**src/rtl/dmem_access_unit.sv**
```systemverilog
// DMAR/DMDR register pair with a sequencer for pixel reads and writes to the external image memory.
// Latency: a read accepted on edge N gives done in cycle N+RD_LAT+2; a write gives done in cycle N+2.
// Backpressure: no queueing; requests and register loads are ignored while busy, and requests are ignored in FINISH.
module dmem_access_unit #(
  parameter int DATA_W = 19,
  parameter int ADDR_W = 18,
  parameter int PIX_W  = 8,
  parameter int RD_LAT = 2
) (
  input  logic              clk,
  input  logic              rstn,
  input  logic [DATA_W-1:0] c_bus,
  input  logic              ld_dmar,
  input  logic              ld_dmdr,
  input  logic              inc_dmar,
  input  logic              rd_req,
  input  logic              wr_req,
  output logic              busy,
  output logic              done,
  output logic [DATA_W-1:0] dmar,
  output logic [DATA_W-1:0] dmdr,
  output logic              mem_en,
  output logic              mem_we,
  output logic [ADDR_W-1:0] mem_addr,
  output logic [PIX_W-1:0]  mem_wdata,
  input  logic [PIX_W-1:0]  mem_rdata
);

  localparam logic [2:0] S_IDLE     = 3'd0;
  localparam logic [2:0] S_RD_ISSUE = 3'd1;
  localparam logic [2:0] S_RD_WAIT  = 3'd2;
  localparam logic [2:0] S_WR_ISSUE = 3'd3;
  localparam logic [2:0] S_FINISH   = 3'd4;

  // The wait state runs RD_LAT cycles (counter RD_LAT-1 down to 0), so the
  // capture edge lands exactly RD_LAT edges after the issue edge.
  localparam logic [2:0] CNT_INIT = 3'(RD_LAT - 1);

  logic [2:0]        state_q, state_d;
  logic [2:0]        cnt_q, cnt_d;
  logic [DATA_W-1:0] dmar_q, dmar_d;
  logic [DATA_W-1:0] dmdr_q, dmdr_d;
  logic              regs_open;

  // Loads are only accepted when no transfer holds the address/data stable.
  assign regs_open = (state_q == S_IDLE) || (state_q == S_FINISH);

  // Next-state, latency counter and register-update logic.
  always_comb begin
    state_d = state_q;
    cnt_d   = cnt_q;
    dmar_d  = dmar_q;
    dmdr_d  = dmdr_q;

    if (regs_open) begin
      if (ld_dmar) begin
        dmar_d = c_bus;
      end else if (inc_dmar) begin
        dmar_d = dmar_q + DATA_W'(1);
      end
      if (ld_dmdr) begin
        dmdr_d = c_bus;
      end
    end

    case (state_q)
      S_IDLE: begin
        // Read wins; a simultaneous write is dropped, not deferred.
        if (rd_req) begin
          state_d = S_RD_ISSUE;
        end else if (wr_req) begin
          state_d = S_WR_ISSUE;
        end
      end
      S_RD_ISSUE: begin
        cnt_d   = CNT_INIT;
        state_d = S_RD_WAIT;
      end
      S_RD_WAIT: begin
        if (cnt_q == 3'd0) begin
          dmdr_d  = DATA_W'(mem_rdata);
          state_d = S_FINISH;
        end else begin
          cnt_d = cnt_q - 3'd1;
        end
      end
      S_WR_ISSUE: state_d = S_FINISH;
      S_FINISH:   state_d = S_IDLE;
      default:    state_d = S_IDLE;
    endcase
  end

  // State and register flops; reset aborts any transfer in flight.
  always_ff @(posedge clk or negedge rstn) begin
    if (!rstn) begin
      state_q <= S_IDLE;
      cnt_q   <= 3'd0;
      dmar_q  <= '0;
      dmdr_q  <= '0;
    end else begin
      state_q <= state_d;
      cnt_q   <= cnt_d;
      dmar_q  <= dmar_d;
      dmdr_q  <= dmdr_d;
    end
  end

  assign busy      = (state_q == S_RD_ISSUE) || (state_q == S_RD_WAIT) || (state_q == S_WR_ISSUE);
  assign done      = (state_q == S_FINISH);
  assign mem_en    = (state_q == S_RD_ISSUE) || (state_q == S_WR_ISSUE);
  assign mem_we    = (state_q == S_WR_ISSUE);
  assign dmar      = dmar_q;
  assign dmdr      = dmdr_q;
  assign mem_addr  = dmar_q[ADDR_W-1:0];
  assign mem_wdata = dmdr_q[PIX_W-1:0];

endmodule
```
**config.mk**
```make
export PLATFORM = ihp-sg13g2
export DESIGN_NAME = dmem_access_unit
export DESIGN_NICKNAME = d
export VERILOG_FILES = /design/src/rtl/dmem_access_unit.sv
export SDC_FILE = /design/constraint.sdc
export NUM_CORES = 1
export LEC_CHECK = 0
export ABC_CLOCK_PERIOD_IN_PS = 1700
export BUFFER_PORTS_ARGS = -buffer_cell sg13g2_buf_1
export CAP_MARGIN = 10
export CORE_MARGIN = 20
export CORE_UTILIZATION = 30
export CTS_BUF_LIST = sg13g2_buf_8
export DETAILED_ROUTE_END_ITERATION = 8
export PLACE_DENSITY = 0.56
export SYNTH_ARGS = -nofsm -noshare
export SYNTH_HDL_FRONTEND = slang
export SYNTH_SLANG_ARGS = --single-unit
```
**constraint.sdc**
```tcl
create_clock -name clk -period 1.7 [get_ports clk]
set_clock_uncertainty 0.05 [all_clocks]
set_input_delay 0.34 -clock clk [delete_from_list [all_inputs] [get_ports clk]]
set_output_delay 0.34 -clock clk [all_outputs]
set_load 0.02 [all_outputs]
```
After elaboration in Yosys (flattened, before gate mapping)
Index checks and enable logic that the tools add are counted.
{"block": "word_totals", "output_inout_bits": 68, "elab_cells": 36, "input_bits": 34, "regBits": 44}
{"block": "op_classes", "mux": 12, "n_eq_ne": 7, "addsub": 2, "reduce_logical": 11}
{"op": "$mux 19", "n": 6}
{"op": "$add 19x1->19 const B", "n": 1}
{"op": "$mux 3", "n": 4}
{"op": "$pmux 3 s4", "n": 1}
{"op": "$eq 3x2->1 const B", "n": 2}
{"op": "$logic_not 3->1", "n": 2}
{"op": "$pmux 3 s2", "n": 1}
{"op": "$reduce_and 2->1", "n": 3}
{"op": "$logic_or 1x1->1", "n": 4}
{"op": "$ne 2x2->1 const B", "n": 2}
{"op": "$reduce_bool 2->1", "n": 2}
{"op": "$eq 3x1->1 const B", "n": 1}
{"op": "$eq 3x3->1 const B", "n": 1}
{"op": "$ne 3x3->1 const B", "n": 1}
{"op": "$sub 3x1->3 const B", "n": 1}

Longest topological paths before layout
Gate-level depths: netlist of run 1.
{"block": "depth", "ltp_word": 5, "depth_mapped": 7}

Worst setup path before layout of run 1
Ideal clock, no wire load.
{"block": "synth_timing", "path_type": "register -> register", "start": "register dmar_q[0], in the netlist dmar[0]", "end": "register dmar_q[17], in the netlist dmar[17]", "arrival_ns": 0.999, "slack_ns": 0.531, "path_buffers": 0, "synth_period_minus_slack_ns": 1.169, "required_ns": 1.530, "setup_time_ns": 0.120, "stages_incl_launch_ff": 5, "cell_sequence": "dfrbpq_1 -> nand4_1 -> nor4_2 -> and4_1 -> nor3_1"}
{"block": "synth_via", "elab_chain_len": 3}
{"element": "start: declaration", "line": "41", "text": "logic [DATA_W-1:0] dmar_q, dmar_d;"}
{"element": "start signal: assignment", "line": "103", "text": "dmar_q <= dmar_d;"}
{"element": "$add 19x1->19", "line": "59", "text": "dmar_d = dmar_q + DATA_W'(1);"}
{"element": "$mux 19", "line": "58", "text": "end else if (inc_dmar) begin"}
{"element": "$mux 19", "line": "56", "text": "if (ld_dmar) begin"}
No other way between the ends. The select of a mux whose other input is x is not followed.
A chain may end at the register's enable or synchronous reset.

Final worst setup path of run 1
{"block": "layout_timing", "start": "register dmar_q[1], in the netlist dmar[1]", "end": "register dmar_q[17], in the netlist dmar[17]"}
Same word-level chain as after synthesis.

==> results of run 1 <==
[final timing paths]
kind | from | end | slack (ns) | cells past startpoint
max in group asynchronous | rstn | dmar[2] | 0.74 | 3
setup reg to reg | dmar[1] | dmar[17] | 0.30 | 4
min in group asynchronous | rstn | dmdr[12] | 0.38 | 1
setup / recovery | dmar[1] | dmar[17] | 0.30 | 4
hold reg to reg | dmdr[17] | dmdr[17] | 0.25 | 2
hold / removal | dmdr[17] | dmdr[17] | 0.25 | 2
[critical path, delay by kind of cell (launching register included)]
kind,cells,cell delay (ns)
flops,1,0.26
simple gates,4,0.98
[per-layer routing]
layer   up-vias  global-route usage, %  routed length, um
Metal5        -                      0                  0
Metal4        0                      0                112
Metal3       32                   10.1               5600
Metal2     1177                   14.5               6180
Metal1     1342                      -                  -
[power groups by stage]
stage          logic, mW  clock network (mW)  registers [mW]
6_report            1.89               0.668            2.32
5_1_grt             2.10               0.724            2.38
4_1_cts             1.93               0.689            2.33
3_5_place_dp        1.92                   0            2.34
3_3_place_gp        1.90                   0            2.33
2_1_floorplan       1.09                   0            2.51
[flip-flops by register name, indices dropped and copies added, names as in the netlist]
register,cells
dmdr,19
dmar,19
state_q,3
cnt_q,3
[layout make-up]
cell class | instances | area [um^2]
flip-flops and latches | 44 | 2160
repair buffers | 139 | 1020
clock buffers | 9 | 212
multi-input cells | 211 | 2000
fillers | 1003 | 9420
inverters | 17 | 92.5
clock inverters | 4 | 21.8
[kinds of logic (layout without fill, tap and decap cells)]
family / after synthesis / count (layout) / synth area share [%]
buffers and inverters: 62 / 169 / 9.44
AND/OR/NAND/NOR: 126 / 126 / 25.3
AO/OA/AOI/OAI: 85 / 85 / 18.4
flip-flops: 44 / 44 / 46.9
[through the flow]
stage          instances  hold slack, ns  area, um^2  power [mW]  util (%)
3_5_place_dp         411           0.234        5270        4.26      35.3
3_3_place_gp         411           0.229        5270        4.23      35.3
6_report             424           0.246        5500        4.88      36.9
2_1_floorplan        317           0.213        4590        3.59         -
4_1_cts              424           0.242        5500        4.95      36.9
5_1_grt              424           0.253        5500        5.20      36.9
[cells in the final DEF (no fill, tap or decap)]
cell type / count
or4_2: 1
a221oi_1: 3
and4_1: 2
nor4_2: 1
nor2_2: 1
nor2b_1: 9
inv_1: 21
a21oi_1: 18
nor4_1: 4
or4_1: 1
nand3b_1: 3
a22oi_1: 23
nand2b_1: 9
nand4_1: 12
buf_2: 4
and3_1: 5
buf_8: 9
nand3_1: 10
or3_1: 2
and2_1: 11
a21o_1: 4
buf_1: 135
nor2_1: 17
o21ai_1: 37
nand2_1: 31
dfrbpq_1: 44
or2_1: 2
nor3_1: 5
==> impl_metrics.yaml, run 1 <==
power_and_ir_drop:
  seq_power_share_pct: 47.6
  leakagePower_nw: 606
  power_density_nw_per_um2: 886
  ir_drop_uv: 15200
  p_clk_share_pct: 13.7
  power.switching_mw: 1.82
  combPwrFrac_pct: 38.7
  intPower_mw: 3.06
  switching_share_pct: 37.3
global_routing:
  grt_usage_pct: 6.03
  antenna_found_initial: 0
  grt_max_degree: 9
  grt_pass1_wl_um: 17900
  grt_overflow: 0
  grt_pass1_vias: 2578
synth:
  synth_flop_cell: "dfrbpq_1"
  yosysTopAreaCell: "dfrbpq_1"
  avgSynthCellArea_um2: 14.5
  synth_cells: 317
  yosysWarnings: 1
  synth_most_common_cell: "dfrbpq_1"
  netlist.area_leader.share_pct: 46.9
  yosysUniqueCellTypes: 27
  ys_top_cells_by_area: "dfrbpq_1 (47%), o21ai_1 (7.3%), buf_1 (5.8%)"
  yosysSeqAreaShare_pct: 46.9
  synth_common_cells: "dfrbpq_1 (44), buf_1 (37), o21ai_1 (37)"
  synth_fp_nets: 351
  ys_seq_elements: 44
  syn_area_um2: 4590
timing:
  min_period_over_period_pct: 82.4
  drv_slew: 0
  rsz0062_at_grt: "false"
  setup_viol: 0
  clock.fmax_mhz: 714
  hold_viol: 0
  min_period_ns: 1.40
  fin_tns_setup_ns: 0
  drv_fanout: 0
  setup_slack_ns: 0.300
  relSlewSlack_pct: 85.2
  tightest_slew_ns: 0.372
status:
  status: "finished, final reports clean"
place:
  post-dp-hpwl_um: 9610
  pre_cts_ws_ns: 0.294
  port-buffer-count: 101
  place.gp.congestion: 0.525
worst_setup_path:
  cp_slowest_cell: "nor4_2"
  cp-end-kind: "flip-flop"
  crit_path_max_incr_delay_ns: 0.40
  required_ns: 1.71
  critical_path_class: "reg2reg"
  critPathMaxFanout: 8
  arrival_ns: 1.41
  start_kind: "flip-flop"
  path_cells: "nand4_1 > nor4_2 > and4_1 > nor3_1"
floorplanning:
  top_level_ports: 102
  start_util_pct: 30.8
  tap_cells: 0
  num_rows: 32
  dieArea_um2: 26800
  die_h_um: 164
  die_w_um: 164
  fp.coreArea_um2: 14900
clock_tree:
  cts_setup_buffers: 0
  clock_latency_ns: 0.17
  root_buffer: "buf_8"
  cts_buffers: 9
  cts_hold_buffers: 0
  clk_pin_slew_worst_paths_ns: 0.03
  ctsResizeCount: 0
  h-tree-depth: 3
  clock_sinks: 44
  cts_tree: "built"
  clock_path_buffers: 2
job:
  cap_violations: 0
drt:
  drc: 0
  viasPerCell: 6.02
  wl_per_cell_um: 28.0
  dr.pass1.iters: 4
  drtIter0Drc: 120
  dr_total_vias: 2551
  final_antenna_net_count: 0
  totalWireLength_um: 11900
final_layout:
  syn_to_final_growth_pct: 19.8
  nNetsFinal: 456
  layout-drive-gt1-share_pct: 3.77
  diodes: 0
worst_hold_path:
  hold_path_class: "reg2reg"
(Power assumes the default switching activity.)
==> run 2: changes to the inputs <==
Settings changed: ABC_CLOCK_PERIOD_IN_PS 1700 to 1300.
Clock period 1.7 ns to 1.3 ns, I/O delays scaled along.
==> impl_metrics.yaml, run 2 (synthesis gave the netlist of run 1 again) <==
power_and_ir_drop:
  intPower_mw: 4.08
  p_clk_share_pct: 13.5
  leakagePower_nw: 589
  power.switching_mw: 2.42
  combPwrFrac_pct: 40.3
  ir_drop_uv: 14100
  seq_power_share_pct: 46.2
  total_power_mw: 6.49
  power_density_nw_per_um2: 1140
  switching_share_pct: 37.2
place:
  pre_cts_ws_ns: 0.0350
  port-buffer-count: 101
  place.gp.congestion: 0.521
  dpl_cell_area_um2: 5460
  dpl.cell_count: 423
  post-dp-hpwl_um: 9740
global_routing:
  antenna_found_initial: 0
  grt_max_degree: 9
  grt_pass1_vias: 2651
  grt_overflow: 0
  grt_pass1_wl_um: 18200
  grt_usage_pct: 6.09
final_layout:
  layout_common_cells: "buf_1 (139), dfrbpq_1 (44), o21ai_1 (37), nand2_1 (31), a22oi_1 (23)"
  final_area_um2: 5710
  syn_to_final_growth_pct: 24.3
  diodes: 0
  num-fill-cells: 1016
  final_cells: 436
  layout-drive-gt1-share_pct: 6.19
  utilization_pct: 38.3
  final_common_cell: "buf_1"
  nNetsFinal: 468
clock_tree:
  cts_hold_buffers: 0
  cts_tree: "built"
  clock_latency_ns: 0.17
  cts_buffers: 9
  clock_sinks: 44
  root_buffer: "buf_8"
  clock_path_buffers: 2
  clk_pin_slew_worst_paths_ns: 0.03
  h-tree-depth: 3
drt:
  dr.pass1.iters: 4
  drtIter0Drc: 113
  final_antenna_net_count: 0
  totalWireLength_um: 12100
  wl_per_cell_um: 27.7
  drc: 0
  dr_total_vias: 2530
  viasPerCell: 5.80
timing:
  setup_slack_ns: 0.0395
  drv_slew: 0
  min_period_ns: 1.26
  clock.fmax_mhz: 793
  fin_tns_setup_ns: 0
  rsz0062_at_grt: "true"
  drv_fanout: 0
  hold_viol: 0
  min_period_over_period_pct: 97.0
  hold_slack_ns: 0.222
  setup_viol: 0
  tightest_slew_ns: 0.318
  relSlewSlack_pct: 87.3
worst_setup_path:
  required_ns: 1.31
  path_cells: "nand4_1 > nor4_2 > and4_1 > nor3_1"
  critical_path_class: "reg2reg"
  crit_path_max_incr_delay_ns: 0.36
  cp_slowest_cell: "nor4_2"
  r2r_cells: 4
  worstSetupPathDepth: 4
  critPathMaxFanout: 6
  cp-end-kind: "flip-flop"
  crit_family: "simple AND/OR/NAND/NOR gates"
  crit_buf_inv: 0
  start_kind: "flip-flop"
  arrival_ns: 1.27
floorplanning:
  die_w_um: 164
  num_rows: 32
  fp.coreArea_um2: 14900
  die_h_um: 164
  start_util_pct: 30.8
  tap_cells: 0
  dieArea_um2: 26800
  top_level_ports: 102
job:
  cap_violations: 0
worst_hold_path:
  hold_path_class: "in2reg"
  whs_path_depth: 3
status:
  status: "finished, final reports clean"
==> run 2: power groups by stage <==
stage               Combinational, mW  Clock, mW  Sequential (mW)
finish                           2.62      0.878             3.00
global route                     2.92      0.956             3.05
CTS                              2.67      0.903             3.00
detailed placement               2.65          0             3.02
global placement                 2.64          0             3.00
floorplan                        1.42          0             3.28
==> run 2: tightest hold or removal path, cell delays in order <==
cell and delay (ns):
buf_1 0.07, nand2_1 0.04, a21oi_1 0.05
==> run 2: path summary, 6_finish.rpt <==
| check | startpoint | end | slack (ns) |
|---|---|---|---|
| worst max-delay path | dmar[5] | dmar[17] | 0.04 |
| worst min-delay path | c_bus[13] | dmdr[13] | 0.22 |
| worst max register to register | dmar[5] | dmar[17] | 0.04 |
| worst min register to register | cnt_q[2] | cnt_q[2] | 0.24 |
| max in group asynchronous | rstn | dmar[10] | 0.55 |
| min in group asynchronous | rstn | dmdr[14] | 0.38 |
==> run 2: layer usage <==
layer / wire length, um / GRT usage [%] / vias to the layer above / share of wire [%]
Metal5: 0 / 0 / - / 0
Metal1: - / - / 1364 / -
Metal4: 198 / 0 / 0 / 1.6
Metal2: 6160 / 14.8 / 1130 / 51
Metal3: 5710 / 10.1 / 36 / 47
==> run 2: cell type report <==
cell class	count	area, um^2	area share, %
Sequential cell	44	2160	37.8
Multi-Input combinational cell	211	2020	35.4
Clock inverter	4	21.8	0.381
Inverter	17	92.5	1.62
Clock buffer	9	212	3.72
Timing Repair Buffer	151	1210	21.1
==> run 2: timing repair <==
item	in CTS	in global routing
setup endpoints to repair	0	21
setup buffers	0	0
resized for setup	0	3
==> run 3: changes to the inputs <==
Settings changed: BUFFER_PORTS_ARGS -buffer_cell sg13g2_buf_1 to -buffer_cell sg13g2_buf_2, PLACE_DENSITY 0.56 to default, PLACE_DENSITY_LB_ADDON from default to 0.12.
==> impl_metrics.yaml, run 3 (synthesis gave the netlist of run 1 again) <==
worst_setup_path:
  critPathMaxFanout: 6
  cp-startpoint: "dmar[6]"
  r2r-end: "dmar[18]"
  cp-end-kind: "flip-flop"
  ff2ff_setup_slack_ns: 0.09
  start_kind: "flip-flop"
  reg2reg_from: "dmar[6]"
  r2r_cells: 5
  arrival_ns: 1.20
  required_ns: 1.30
  endpoint: "dmar[18]"
  critical_path_class: "reg2reg"
drt:
  viasPerCell: 5.77
  drc: 0
  dr.max_layer_used: "Metal4"
  metal4_length_um: 65
  wl_metal3_um: 5570
  dr.pass1.iters: 4
  totalWireLength_um: 12000
  final_antenna_net_count: 0
  dr_total_vias: 2539
  wl_metal2_um: 6390
  drtIter0Drc: 77
  wl_per_cell_um: 27.3
timing:
  relSlewSlack_pct: 89.0
  min_period_ns: 1.21
  tightest_slew_ns: 0.275
  drv_slew: 0
  drv_fanout: 0
  setup_viol: 0
  clock.fmax_mhz: 828
  fin_tns_setup_ns: 0
  min_period_over_period_pct: 92.9
  hold_viol: 0
  rsz0062_at_grt: "true"
global_routing:
  grt_usage_pct: 6.13
  grt_max_degree: 9
  grt_pass1_vias: 2687
  antenna_found_initial: 0
  grt_pass1_wl_um: 18200
  grt_overflow: 0
clock_tree:
  clock_path_buffers: 2
  cts_tree: "built"
  root_buffer: "buf_8"
  cts_buffers: 9
  clock_sinks: 44
  clk_pin_slew_worst_paths_ns: 0.03
  clock_latency_ns: 0.17
  h-tree-depth: 3
power_and_ir_drop:
  ir_drop_uv: 6540
  p_clk_share_pct: 13.1
  power_density_nw_per_um2: 1140
  switching_share_pct: 36.0
  leakagePower_nw: 587
  combPwrFrac_pct: 41.7
  intPower_mw: 4.26
  power.switching_mw: 2.39
  total_power_mw: 6.65
  seq_power_share_pct: 45.1
final_layout:
  syn_to_final_growth_pct: 27.2
  diodes: 0
  num-fill-cells: 1009
  layout_common_cells: "buf_2 (109), buf_1 (44), dfrbpq_1 (43), o21ai_1 (37), nand2_1 (31)"
  final_common_cell: "buf_2"
  nNetsFinal: 472
  final_area_um2: 5840
  layout-drive-gt1-share_pct: 28.6
  utilization_pct: 39.1
place:
  post-dp-hpwl_um: 9830
  place.gp.congestion: 0.512
  port-buffer-count: 101
  dpl_cell_area_um2: 5580
floorplanning:
  die_h_um: 164
  tap_cells: 0
  dieArea_um2: 26800
  top_level_ports: 102
  die_w_um: 164
  fp.coreArea_um2: 14900
  start_util_pct: 30.8
  num_rows: 32
job:
  cap_violations: 0
worst_hold_path:
  hold_path_class: "in2reg"
status:
  status: "finished, final reports clean"
==> run 3: cell types whose count changed in the layout (fill, tap and decap cells not counted), sizes merged <==
cell  change
buf       +4
==> run 3: final cells by class <==
| class | instances | area (um^2) | area share [%] |
|---|---|---|---|
| sequential | 44 | 2160 | 36.9 |
| multi-input combinational | 211 | 2010 | 34.4 |
| timing repair buffer | 155 | 1350 | 23.1 |
| clock buffer | 9 | 212 | 3.63 |
| inverter | 17 | 92.5 | 1.58 |
| clock inverter | 4 | 21.8 | 0.373 |
==> run 3: worst min-delay path by stage <==
stage	start	endpoint	cells after the start
floorplan	cnt_q[2]	cnt_q[2]	2
global placement	cnt_q[2]	cnt_q[2]	2
detailed placement	cnt_q[2]	cnt_q[2]	2
CTS	c_bus[18]	dmdr[18]	3
global route	c_bus[17]	dmdr[17]	3
finish	c_bus[18]	dmdr[18]	3
==> run 3: metal layers <==
layer | track usage [%] | vias to the layer above
Metal1 | - | 1370
Metal4 | 0 | 0
Metal3 | 10.2 | 16
Metal2 | 14.9 | 1153
Metal5 | 0 | -
==> run 3: critical path, cell delays in order (launching register included) <==
cell and delay [ns]:
dfrbpq_1 0.23, nand4_1 0.28, nor4_2 0.19, buf_2 0.14, a21o_1 0.12, nand4_1 0.07
==> run 3: power groups by stage <==
stage               sequential [mW]  clock [mW]  combinational [mW]
global placement               3.01           0                2.83
floorplan                      3.28           0                1.42
finish                         3.00       0.875                2.78
CTS                            3.01       0.901                2.84
detailed placement             3.03           0                2.82
global route                   3.08       0.953                3.09
==> run 3: per-stage QoR <==
stage	instances	hold WS [ns]	setup slack [ns]
global route	440	0.207	-0.00805
finish	440	0.213	0.0920
CTS	439	0.205	0.0179
detailed placement	426	0.231	0.0333
global placement	426	0.233	0.0713
floorplan	317	0.213	0.131
==> run 3: repair_timing <==
action	in CTS	in global routing
setup buffers	0	1
resized for setup	1	4
pin swaps	0	3
endpoints found under the setup margin	1	9
hold buffers	0	0
hold endpoints to repair	0	0
